**src/rtl/key_pkg.sv**
```systemverilog
// Shared key codes, operator encodings and entry-state type for the keypad front end.
package key_pkg;

    localparam logic [3:0] KEY_ADD = 4'd10;
    localparam logic [3:0] KEY_SUB = 4'd11;
    localparam logic [3:0] KEY_MUL = 4'd12;
    localparam logic [3:0] KEY_ENT = 4'd13;
    localparam logic [3:0] KEY_DEL = 4'd14;
    localparam logic [3:0] KEY_DIV = 4'd15;

    localparam logic [1:0] OP_ADD = 2'b00;
    localparam logic [1:0] OP_SUB = 2'b01;
    localparam logic [1:0] OP_MUL = 2'b10;
    localparam logic [1:0] OP_DIV = 2'b11;

    typedef enum logic [1:0] {
        ENTER_A,
        ENTER_B,
        HOLD
    } state_t;

    function automatic logic is_op(input logic [3:0] key);
        return (key == KEY_ADD) || (key == KEY_SUB) || (key == KEY_MUL) || (key == KEY_DIV);
    endfunction

    function automatic logic [1:0] op_code(input logic [3:0] key);
        logic [1:0] op;
        op = OP_ADD;
        case (key)
            KEY_SUB: op = OP_SUB;
            KEY_MUL: op = OP_MUL;
            KEY_DIV: op = OP_DIV;
            default: op = OP_ADD;
        endcase
        return op;
    endfunction

endpackage

```
**src/rtl/key_entry_if.sv**
```systemverilog
// Command bus from the key entry block to the arithmetic unit (valid/ready handshake).
interface key_entry_if #(
    parameter int unsigned DIGITS = 4
);
    logic                  cmd_valid;
    logic                  cmd_ready;
    logic [1:0]            cmd_op;
    logic [4*DIGITS-1:0]   cmd_a;
    logic [4*DIGITS-1:0]   cmd_b;

    modport master (output cmd_valid, output cmd_op, output cmd_a, output cmd_b, input cmd_ready);
    modport slave  (input cmd_valid, input cmd_op, input cmd_a, input cmd_b, output cmd_ready);
endinterface

```
**src/rtl/key_event_det.sv**
```systemverilog
// Rising-edge detector on the scanner's key-held level; one event per press.
module key_event_det (
    input  logic clk,
    input  logic rst_n,
    input  logic key_en,
    output logic key_evt
);
    logic prev;

    // Resetting to 1 suppresses an event for a key already held at reset release.
    always_ff @(posedge clk or negedge rst_n) begin
        if (!rst_n) prev <= 1'b1;
        else        prev <= key_en;
    end

    assign key_evt = key_en & ~prev;
endmodule

```
**src/rtl/key_entry.sv**
```systemverilog
// Keypad operand/operator entry: builds two BCD operands and an operator, then
// presents them as a command and holds until the downstream accepts.
module key_entry
    import key_pkg::*;
#(
    parameter  int unsigned DIGITS = 4,
    localparam int unsigned CW     = $clog2(DIGITS + 1)
) (
    input  logic                clk,
    input  logic                rst_n,
    input  logic                key_en,
    input  logic [3:0]          key_value,
    key_entry_if.master         cmd,
    output logic [4*DIGITS-1:0] disp_bcd,
    output logic [CW-1:0]       disp_cnt,
    output logic                disp_sel
);
    localparam logic [CW-1:0] MAX_CNT = CW'(DIGITS);

    logic                key_evt;
    logic                is_digit;
    state_t              state_q, state_d;
    logic [4*DIGITS-1:0] entry_q, entry_d;
    logic [4*DIGITS-1:0] a_q, a_d;
    logic [4*DIGITS-1:0] b_q, b_d;
    logic [CW-1:0]       cnt_q, cnt_d;
    logic [CW-1:0]       acnt_q, acnt_d;
    logic [1:0]          op_q, op_d;
    logic                valid_q, valid_d;

    key_event_det u_det (
        .clk     (clk),
        .rst_n   (rst_n),
        .key_en  (key_en),
        .key_evt (key_evt)
    );

    assign is_digit = (key_value <= 4'd9);

    always_ff @(posedge clk or negedge rst_n) begin
        if (!rst_n) begin
            state_q <= ENTER_A;
            entry_q <= '0;
            a_q     <= '0;
            b_q     <= '0;
            cnt_q   <= '0;
            acnt_q  <= '0;
            op_q    <= OP_ADD;
            valid_q <= 1'b0;
        end else begin
            state_q <= state_d;
            entry_q <= entry_d;
            a_q     <= a_d;
            b_q     <= b_d;
            cnt_q   <= cnt_d;
            acnt_q  <= acnt_d;
            op_q    <= op_d;
            valid_q <= valid_d;
        end
    end

    always_comb begin
        state_d = state_q;
        entry_d = entry_q;
        a_d     = a_q;
        b_d     = b_q;
        cnt_d   = cnt_q;
        acnt_d  = acnt_q;
        op_d    = op_q;
        valid_d = valid_q;
        case (state_q)
            ENTER_A, ENTER_B: begin
                if (key_evt) begin
                    if (is_digit) begin
                        if (cnt_q < MAX_CNT) begin
                            entry_d = {entry_q[4*DIGITS-5:0], key_value};
                            cnt_d   = cnt_q + 1'b1;
                        end
                    end else if (key_value == KEY_DEL) begin
                        if (cnt_q != '0) begin
                            entry_d = {4'h0, entry_q[4*DIGITS-1:4]};
                            cnt_d   = cnt_q - 1'b1;
                        end else if (state_q == ENTER_B) begin
                            // Backing out of an empty B re-opens A for editing.
                            state_d = ENTER_A;
                            entry_d = a_q;
                            cnt_d   = acnt_q;
                        end
                    end else if (is_op(key_value)) begin
                        if (state_q == ENTER_A) begin
                            a_d     = entry_q;
                            acnt_d  = cnt_q;
                            op_d    = op_code(key_value);
                            entry_d = '0;
                            cnt_d   = '0;
                            state_d = ENTER_B;
                        end else if (cnt_q == '0) begin
                            op_d = op_code(key_value);
                        end
                    end else if ((key_value == KEY_ENT) && (state_q == ENTER_B)) begin
                        b_d     = entry_q;
                        valid_d = 1'b1;
                        state_d = HOLD;
                    end
                end
            end
            HOLD: begin
                if (cmd.cmd_ready) begin
                    valid_d = 1'b0;
                    a_d     = '0;
                    acnt_d  = '0;
                    b_d     = '0;
                    entry_d = '0;
                    cnt_d   = '0;
                    state_d = ENTER_A;
                end
            end
            default: state_d = ENTER_A;
        endcase
    end

    assign cmd.cmd_valid = valid_q;
    assign cmd.cmd_op    = op_q;
    assign cmd.cmd_a     = a_q;
    assign cmd.cmd_b     = b_q;
    assign disp_bcd      = entry_q;
    assign disp_cnt      = cnt_q;
    assign disp_sel      = (state_q != ENTER_A);
endmodule
```
**src/flat_wrapper.sv**
```systemverilog
// flat-port wrapper written by rule: the top's interface ports become plain ports
module key_entry_flat import key_pkg::*;
#(
    parameter  int unsigned DIGITS = 4,
    localparam int unsigned CW     = $clog2(DIGITS + 1)
)
  (clk, rst_n, key_en, key_value, disp_bcd, disp_cnt, disp_sel, cmd_cmd_valid, cmd_cmd_op, cmd_cmd_a, cmd_cmd_b, cmd_cmd_ready);
  key_entry_if #(.DIGITS(DIGITS)) cmd_i ();
  input  logic clk;
  input  logic rst_n;
  input  logic key_en;
  input  logic [3:0] key_value;
  output logic [4*DIGITS-1:0] disp_bcd;
  output logic [CW-1:0] disp_cnt;
  output logic disp_sel;
  output wire logic [$bits(cmd_i.cmd_valid)-1:0] cmd_cmd_valid;
  output wire logic [$bits(cmd_i.cmd_op)-1:0] cmd_cmd_op;
  output wire logic [$bits(cmd_i.cmd_a)-1:0] cmd_cmd_a;
  output wire logic [$bits(cmd_i.cmd_b)-1:0] cmd_cmd_b;
  input wire logic [$bits(cmd_i.cmd_ready)-1:0] cmd_cmd_ready;
  assign cmd_cmd_valid = cmd_i.cmd_valid;
  assign cmd_cmd_op = cmd_i.cmd_op;
  assign cmd_cmd_a = cmd_i.cmd_a;
  assign cmd_cmd_b = cmd_i.cmd_b;
  assign cmd_i.cmd_ready = cmd_cmd_ready;
  key_entry #(.DIGITS(DIGITS)) u_core (.clk(clk), .rst_n(rst_n), .key_en(key_en), .key_value(key_value), .cmd(cmd_i), .disp_bcd(disp_bcd), .disp_cnt(disp_cnt), .disp_sel(disp_sel));
endmodule
```
**config.mk**
```make
export PLATFORM = asap7
export DESIGN_NAME = key_entry_flat
export DESIGN_NICKNAME = d
export VERILOG_FILES = /design/src/rtl/key_pkg.sv /design/src/rtl/key_entry_if.sv /design/src/rtl/key_event_det.sv /design/src/rtl/key_entry.sv /design/src/flat_wrapper.sv
export SDC_FILE = /design/constraint.sdc
export NUM_CORES = 1
export LEC_CHECK = 0
export BUFFER_PORTS_ARGS = -buffer_cell BUFx2_ASAP7_75t_R
export CAP_MARGIN = 10
export CELL_PAD_IN_SITES_DETAIL_PLACEMENT = 1
export CELL_PAD_IN_SITES_GLOBAL_PLACEMENT = 1
export CORE_MARGIN = 0.5
export CORE_UTILIZATION = 37
export CORNER = BC
export CTS_BUF_LIST = BUFx4_ASAP7_75t_R
export DETAILED_ROUTE_END_ITERATION = 12
export PLACE_DENSITY_LB_ADDON = 0.08
export SYNTH_ARGS = -nofsm -noshare
export SYNTH_HDL_FRONTEND = slang
export SYNTH_SLANG_ARGS = --single-unit
```
**constraint.sdc**
```tcl
# times in ps, capacitances in fF
create_clock -name clk -period 260 [get_ports clk]
set_input_delay 52 -clock clk [delete_from_list [all_inputs] [get_ports clk]]
set_output_delay 52 -clock clk [all_outputs]
set_load 1 [all_outputs]
```
=== Yosys cells after proc, flatten, opt, wreduce, memory -nomap -nowiden ===
Cells that the tools add are included.
Widths: inputs -> output; s select.

* Mux-type cells: 58
* Order comparisons: 2
* Bitwise gates (word level): 4
* Reductions and logical operators: 16
* $add $sub $neg: 2
* Equality and inequality tests: 24

{| class="wikitable"
|+ Operator list
! cell !! count
|-
| $mux 16 || 19
|-
| $pmux 16 s2 || 3
|-
| $mux 3 || 14
|-
| $reduce_and 7->1 || 4
|-
| $eq 4x4->1 const B || 6
|-
| $mux 2 || 11
|-
| $ne 4x1->1 const B || 3
|-
| $pmux 3 s2 || 2
|-
| $ne 3x3->1 const B || 3
|-
| $ne 2x1->1 const B || 4
|-
| $ne 2x2->1 const B || 4
|-
| $mux 1 || 6
|-
| $pmux 2 s3 || 1
|-
| $reduce_and 6->1 || 1
|-
| $reduce_bool 2->1 || 3
|-
| $ne 5x4->1 const B || 1
|-
| $le 4x4->1 const B || 1
|-
| $ne 4x3->1 const B || 1
|-
| $pmux 2 s2 || 1
|-
| $add 3x1->3 const B || 1
|-
| $logic_not 3->1 || 1
|-
| $logic_or 1x1->1 || 3
|-
| $lt 3x3->1 const B || 1
|-
| $not 1->1 || 3
|-
| other kinds (9) || 9
|}

* Word-level logic and storage cells: 115
* Flip-flop bits (word level): 60
* Input port bits: 8
* Output and inout port bits: 55

=== Longest topological paths before layout ===
Gate-level depths: netlist of the first run.

* Depth after elaboration: 9
* Mapped depth: 8
* Gate-level depth less buffers: 5

=== Cells and area by module ===
Synthesis of the first run repeated with hierarchy kept, for this count alone.

* Cell total of the unflattened synthesis: 344
* Area, all modules: 49.295 um^2

{| class="wikitable"
|+ Modules (own cells, without submodules)
! module !! area an instance (um^2) !! seq. area each (um^2) !! instances !! cells each
|-
| key_entry || 48.726 || 22.366 || 1 || 341
|-
| key_event_det || 0.569 || 0.379 || 1 || 3
|}

=== Least setup slack after synthesis of the first run ===
OpenSTA, ideal clock, no wires.

* Path kind: input port to flip-flop
* Start point: in key_value[2]
* End point: reg u_core.cnt_q[0], in the netlist u_core.disp_cnt[0]
* Buffers on the path: 3
* Stages on the path: 8
* Required time: 245.0 ps
* Arrival time: 186.8 ps
* Library setup time: 15.0 ps
* Path slack: 58.2 ps
* Path through: BUFx6f OAI21x1 BUFx4f NOR2x1 AO21x2 BUFx4f OR5x1 OAI21x1

* Cells in the longest elaborated chain, start to end: 6
* Elaborated cells between the ends (all ways): 18
* Classes of those cells: 1 x order compare; 9 x eq/ne; 4 x mux; 4 x reduce/logical

{| class="wikitable"
|+ Ends and longest elaborated chain
! element !! RTL line !! RTL
|-
| from (decl) || flat_wrapper.sv:12 || <nowiki>input logic [3:0] key_value;</nowiki>
|-
| branches (longest 6 deep; another with $le 4x4->1) || - ||
|-
| to (signal assigned) || key_entry.sv:55 || <nowiki>cnt_q <= cnt_d;</nowiki>
|-
| to (decl) || key_entry.sv:26 || <nowiki>logic [CW-1:0] cnt_q, cnt_d;</nowiki>
|}

Parallel ways; which one is timed is not known. The select of a mux whose other input is x is not followed.
A chain may end at the register's enable or synchronous reset.

=== Worst setup path after layout of the first run ===
* Start point: reg u_core.state_q[0]
* End point: reg u_core.entry_q[15], in the netlist u_core.disp_bcd[15]

* Cells in the longest elaborated chain, start to end: 4
* Elaborated cells between the ends (all ways): 13
* Classes of those cells: 8 x eq/ne; 1 x mux; 4 x reduce/logical

{| class="wikitable"
|+ Ends and longest elaborated chain
! element !! RTL line !! RTL
|-
| from (decl) || key_entry.sv:22 || <nowiki>state_t state_q, state_d;</nowiki>
|-
| from (signal assigned) || key_entry.sv:51 || <nowiki>state_q <= state_d;</nowiki>
|-
| $eq 2x1->1 / $logic_not 2->1 (equally long branches) || key_entry.sv:71, key_entry.sv:83, key_entry.sv:90 ||
|-
| $reduce_or 2->1 || key_entry.sv:71 || <nowiki>case (state_q)</nowiki>
|-
| $ne 5x4->1 (no line) (tied with other cells) || - ||
|-
| $reduce_and 7->1 (no line) || - ||
|-
| to (signal assigned) || key_entry.sv:52 || <nowiki>entry_q <= entry_d;</nowiki>
|-
| to (decl) || key_entry.sv:23 || <nowiki>logic [4*DIGITS-1:0] entry_q, entry_d;</nowiki>
|}

Parallel ways exist; a longest one is shown, timed or not.

==> results.ini, run 1 <==
[run_status]
status = completed

[sta]
tns_ps = 0
fin_skew_ps = 2.577
slew_viol_final = 0
max_slew_margin_pct = 65.49
tightest_slew_ps = 110.4
setup_viol = 0
setup_ws_ps = 26.47
hold_violations = 0
min_period_over_period_pct = 89.82
fin_crit_ps = 233.5
hold-worst-slack_ps = 7.741
fmax_mhz = 4282
grt_setup_unrepaired = false

[global_routing]
grt_usage_pct = 10.04
grt_pass1_wl_mm = 2.042
first_global_vias = 3847
globalRouteOverflowTotal = 0
grt_max_degree = 34

[cells_and_area]
fill_cells = 941
layout_common_cells = INVx1 (64), BUFx2 (62), DFFASRHQNx1 (60), TIEHIx1 (60), OAI21x1 (41)
final_common_cell = INVx1
drive_above_1_share_pct = 36.84
post-route-util_pct = 43.69
n_antenna_cell = 0
syn_to_final_growth_pct = 16.70
num-nets-final = 502

[setup_path]
worstSetupEndpointType = flip-flop
worst-r2r-setup-slack_ps = 26
crit_arrival_ps = 265
cp.required_ps = 292
reg2regPathDepth = 5
rr_endpoint = u_core.disp_bcd[15]$_DFFE_PN0P_
crit_type = reg2reg
reg2reg_from = u_core.state_q[0]$_DFFE_PN0P_
cp_max_fo = 18
cp-start-kind = flip-flop

[clock_network]
path_clk_slew_ps = 14
root_buffer = BUFx4
insertion_delay_ps = 46
cts-resized-gates = 0
tritoncts = done
clk_path_buf_depth = 2
htree_levels = 3
clkSinkCount = 60
cts_hold_buf = 0
cts_made_buffers = 9
postCtsSetupBuffers = 0

[yosys]
avgSynthCellArea_um2 = 0.1397
yosysSeqAreaShare_pct = 42.86
ys_warn_count = 1
syn_area_um2 = 53.07
syn_inst = 380
ys_types = 36
synth-seq-cells = 60

[min_path]
hp-start = key_en
hold_class = in2reg
hold_depth = 1
min_to = u_core.u_det.prev$_DFF_PN1_

[floorplanning]
pin_count = 63
die_y_um = 12.98
start_util_pct = 37.43
die_area_um2 = 168.4
coreArea_um2 = 141.8
core.rowCount = 44
die_x_um = 12.98

[job]
cap_violations = 0

[routing]
drtAntennaViolNets = 0
finalWirelength_mm = 1.312
num_vias = 4015
vias_per_cell = 6.899
drc = 0
wl_per_cell_um = 2.254
drt_pass1_iterations = 2
drt_iter0_drc = 69

[power_and_ir_drop]
power_density_nw_per_um2 = 23940
leakage_nw = 29.63
ir_worst_vdd_mv = 4.192

[placed_design]
hpwl_um = 909.7
routabilityCongestion = 0.5445
dp_slack_ps = 13.21
io_buffers = 62

-- power by group --
part	switching (mW)	internal, mW
Combinational	0.297	0.370
Sequential	0.140	0.472
Clock	0.120	0.0850
-- kinds of logic (layout without fill, tap and decap cells) --
group                  Yosys count  in the layout  synth area share [%]
other                            1             60               0.08242
XOR/XNOR                         2              2                0.6044
AND/OR/NAND/NOR                 83             83                 15.44
AO/OA/AOI/OAI                  134            134                 29.20
flip-flops                      60             60                 42.86
buffers and inverters          100            155                 11.81
-- metrics by stage --
step           instances  area, um2  total power [mW]
2_1_floorplan        439      55.65             1.099
3_3_place_gp         571      60.90             1.286
3_5_place_dp         571      60.90             1.291
4_1_cts              582      61.94             1.493
5_1_grt              582      61.94             1.543
6_report             582      61.94             1.483
-- flip-flops by register name, indices dropped and copies added (netlist names) --
signal,count
u_core.state_q,2
u_core.cmd.cmd_op,2
u_core.cmd.cmd_b,16
u_core.disp_bcd,16
u_core.cmd.cmd_a,16
u_core.disp_cnt,3
u_core.u_det.prev,1
u_core.cmd.cmd_valid,1
u_core.acnt_q,3
-- synthesized netlist by cell type (all sizes together) --
cell,count,area (um2)
AND5,1,0.1166
OA22,2,0.2916
OR3,1,0.08748
AO221,1,0.1458
OA211,2,0.2333
AND3,6,0.6415
OAI21,41,4.782
AND2,32,2.799
XOR2,2,0.3208
AOI21,16,1.866
INV,64,2.799
AO31,1,0.2333
OA33,11,1.604
AO21,11,0.9769
BUF,36,3.470
AO22,1,0.1312
DFFASRHQN,60,22.74
AOI22,1,0.1458
OR5,20,2.333
AOI211,2,0.3499
TIEHI,1,0.04374
NOR2,5,0.4957
AO32,7,0.8165
NAND2,11,0.9623
OR4,1,0.1021
OAI22,1,0.1458
OR2,1,0.08748
AND4,4,0.4082
OA21,37,3.776
NAND3,1,0.1604
-- worst max-delay path by stage --
stage,from,end,slack (ps),cells past startpoint
global route,u_core.state_q[0]$_DFFE_PN0P_,u_core.disp_bcd[15]$_DFFE_PN0P_,23,5
finish,u_core.state_q[0]$_DFFE_PN0P_,u_core.disp_bcd[15]$_DFFE_PN0P_,26,5
CTS,u_core.state_q[0]$_DFFE_PN0P_,u_core.disp_bcd[14]$_DFFE_PN0P_,31,5
global placement,key_value[3],u_core.disp_bcd[15]$_DFFE_PN0P_,16,6
floorplan,key_value[2],u_core.disp_cnt[0]$_DFFE_PN0P_,58,8
detailed placement,key_value[3],u_core.disp_bcd[14]$_DFFE_PN0P_,13,6
-- critical path, cell delays in order, from the launching register on --
cell and delay, ps:
DFFASRHQNx1 72, NAND2x1 24, NOR2x1 12, AO21x2 37, NOR2x2 48, AO21x1 20
-- layout make-up --
type,instances,area (um2),share of cell area [%]
clock buffer,9,0.9185,1.483
clock inverter,2,0.1166,0.1883
inverter,64,2.799,4.520
multi-input combinational,219,24.01,38.77
sequential,60,22.74,36.72
tap,88,2.566,4.143
tie,60,2.624,4.237
timing repair buffer,80,6.153,9.934
-- metal layers --
layer / up-vias / track usage, % / wire length (um)
M1: 1479 / - / -
M2: 2298 / 22.46 / 531
M3: 187 / 20.72 / 668
M4: 51 / 2.435 / 75
M5: 0 / 3.297 / 37
M6: 0 / 0 / 0
M7: - / 0 / 0
No activity file was read; power rests on OpenSTA's default activity.
==> run 2: changes to the inputs <==
--- a/config.mk
+++ b/config.mk
@@ -10,7 +10,7 @@
 export CELL_PAD_IN_SITES_DETAIL_PLACEMENT = 1
 export CELL_PAD_IN_SITES_GLOBAL_PLACEMENT = 1
 export CORE_MARGIN = 0.5
-export CORE_UTILIZATION = 37
+export CORE_UTILIZATION = 45
 export CORNER = BC
 export CTS_BUF_LIST = BUFx4_ASAP7_75t_R
 export DETAILED_ROUTE_END_ITERATION = 12
==> run 2 against run 1 <==
Clock-buffer cell count is 2 higher. Die area fell by 16%. Maximum frequency down 2.9%. Clock skew is 0.10 ps lower. Routed wire length down 5.8%. Critical path type unchanged. Critical endpoint is now u_core.disp_bcd[5]$_DFFE_PN0P_. Largest power group unchanged.
==> results.ini, run 2 (same netlist as run 1, synthesis figures left out) <==
[run_status]
status = completed

[sta]
grt_setup_unrepaired = false
slew_viol_final = 0  ; unchanged
fmax_mhz = 4156  ; -2.9%
hold_violations = 0  ; unchanged
tightest_slew_ps = 104.4  ; -6.013 ps
max_slew_margin_pct = 67.37  ; +1.9 points
fin_skew_ps = 2.473  ; -0.1033 ps
setup_viol = 0  ; unchanged
fin_crit_ps = 240.6  ; +7.076 ps
min_period_over_period_pct = 92.54  ; +2.7 points
tns_ps = 0  ; unchanged

[clock_network]
insertion_delay_ps = 46  ; about the same
postCtsSetupBuffers = 0  ; unchanged
root_buffer = BUFx4
cts_hold_buf = 0  ; unchanged
htree_levels = 3  ; unchanged
path_clk_slew_ps = 16  ; about the same
cts_made_buffers = 9  ; unchanged
cts-resized-gates = 0  ; unchanged
clk_path_buf_depth = 2  ; unchanged
tritoncts = done
clkSinkCount = 60  ; unchanged

[global_routing]
grt_usage_pct = 11.37  ; +1.3 points
grt_max_degree = 37  ; +8.8%
grt_pass1_wl_mm = 1.964  ; -3.8%
globalRouteOverflowTotal = 0  ; unchanged
first_global_vias = 3793  ; -1.4%

[routing]
wl_m4_um = 100  ; +33%
drt_pass1_iterations = 4  ; +2
drc = 0  ; unchanged
finalWirelength_mm = 1.236  ; -5.8%
m2Wirelength_um = 457  ; -14%
vias_per_cell = 6.957  ; +0.85%
drt_iter0_drc = 85  ; +23%
drtAntennaViolNets = 0  ; unchanged
wl_per_cell_um = 2.127  ; -5.6%
dr_wl_m3_um = 643  ; -3.7%
num_vias = 4042  ; +0.67%

[power_and_ir_drop]
leakage_nw = 30.37  ; +2.5%
power_density_nw_per_um2 = 24390  ; +1.9%
ir_worst_vdd_mv = 9.261  ; +120%
total_power_mw = 1.522  ; +2.7%

[floorplanning]
start_util_pct = 45.50  ; +8.1 points
coreArea_um2 = 116.6  ; -18%
core.rowCount = 40  ; -9.1%
die_area_um2 = 140.6  ; -16%
die_x_um = 11.86  ; -8.6%
pin_count = 63  ; unchanged
die_y_um = 11.86  ; -8.6%

[cells_and_area]
fill_cells = 859  ; -8.7%
num-nets-final = 504  ; +0.40%
syn_to_final_growth_pct = 17.64
layout_common_cells = INVx1 (64), BUFx2 (62), DFFASRHQNx1 (60), TIEHIx1 (60), OAI21x1 (41)
n_antenna_cell = 0  ; unchanged
drive_above_1_share_pct = 37.72  ; +0.88 points
final_common_cell = INVx1

[job]
cap_violations = 0  ; unchanged

[min_path]
hold_class = in2reg

[setup_path]
crit_type = reg2reg
cp.required_ps = 291  ; about the same
crit_arrival_ps = 272  ; +7 ps
cp-start-kind = flip-flop
worstSetupEndpointType = flip-flop
cp_max_fo = 12  ; -6

[placed_design]
routabilityCongestion = 0.5487  ; +0.77%
io_buffers = 62  ; unchanged
hpwl_um = 891.8  ; -2.0%

[run 2: cell count changes in the layout (fill, tap and decap cells not counted)]
cell	change
BUFx6f	+2
INVx4	+1
INVx3	+2
BUFx4	+2
[run 2: where the power goes]
part | total, mW | switching [mW] | internal [mW]
combinational | 0.668 | 0.297 | 0.371
clock | 0.244 | 0.135 | 0.109
sequential | 0.610 | 0.139 | 0.471
[run 2: layout make-up]
| class | instances | area (um2) | share of cell area, % |
|---|---|---|---|
| Multi-Input combinational cell | 219 | 24.01 | 38.46 |
| Sequential cell | 60 | 22.74 | 36.43 |
| Timing Repair Buffer | 82 | 6.444 | 10.32 |
| Inverter | 64 | 2.799 | 4.484 |
| Tie cell | 60 | 2.624 | 4.204 |
| Tap cell | 80 | 2.333 | 3.737 |
| Clock buffer | 11 | 1.123 | 1.798 |
| Clock inverter | 5 | 0.3499 | 0.5605 |
[run 2: path summary, 6_finish.rpt]
| kind | from | depth (start not counted) | to | slack, ps |
|---|---|---|---|---|
| setup / recovery | u_core.state_q[1]$_DFFE_PN0P_ | 5 | u_core.disp_bcd[5]$_DFFE_PN0P_ | 19 |
| hold / removal | key_en | 1 | u_core.u_det.prev$_DFF_PN1_ | 8 |
| setup reg to reg | u_core.state_q[1]$_DFFE_PN0P_ | 5 | u_core.disp_bcd[5]$_DFFE_PN0P_ | 19 |
| hold reg to reg | u_core.acnt_q[0]$_DFFE_PN0P_ | 1 | u_core.acnt_q[0]$_DFFE_PN0P_ | 38 |
| max in group asynchronous | rst_n | 2 | u_core.state_q[1]$_DFFE_PN0P_ | 185 |
| min in group asynchronous | rst_n | 1 | u_core.disp_bcd[8]$_DFFE_PN0P_ | 8 |
[run 2: routing by layer]
metal	share of wire [%]	track usage (%)
M7	0	0
M6	0	0
M5	2.8	3.275
M4	8.1	2.765
M3	52	23.79
M2	37	25.85
[run 2: through the flow]
stage                     cells  setup WS, ps  instance area (um2)  util, %  hold WS (ps)
final                       581         19.39                62.43    53.53         7.749
after global routing        581         10.40                62.43    53.53         4.808
after CTS                   581         23.28                62.43    53.53         6.454
after detailed placement    565         16.11                60.96    52.26         37.73
after global placement      565         19.40                60.96    52.26         37.10
after floorplan             439         58.21                55.65        -         26.21
[run 2: critical path, stage by stage (launching register included)]
cell         delay [ps]
DFFASRHQNx1          68
INVx1                33
NAND2x1              43
NAND2x1              35
OA33x2               33
AOI21x1               9
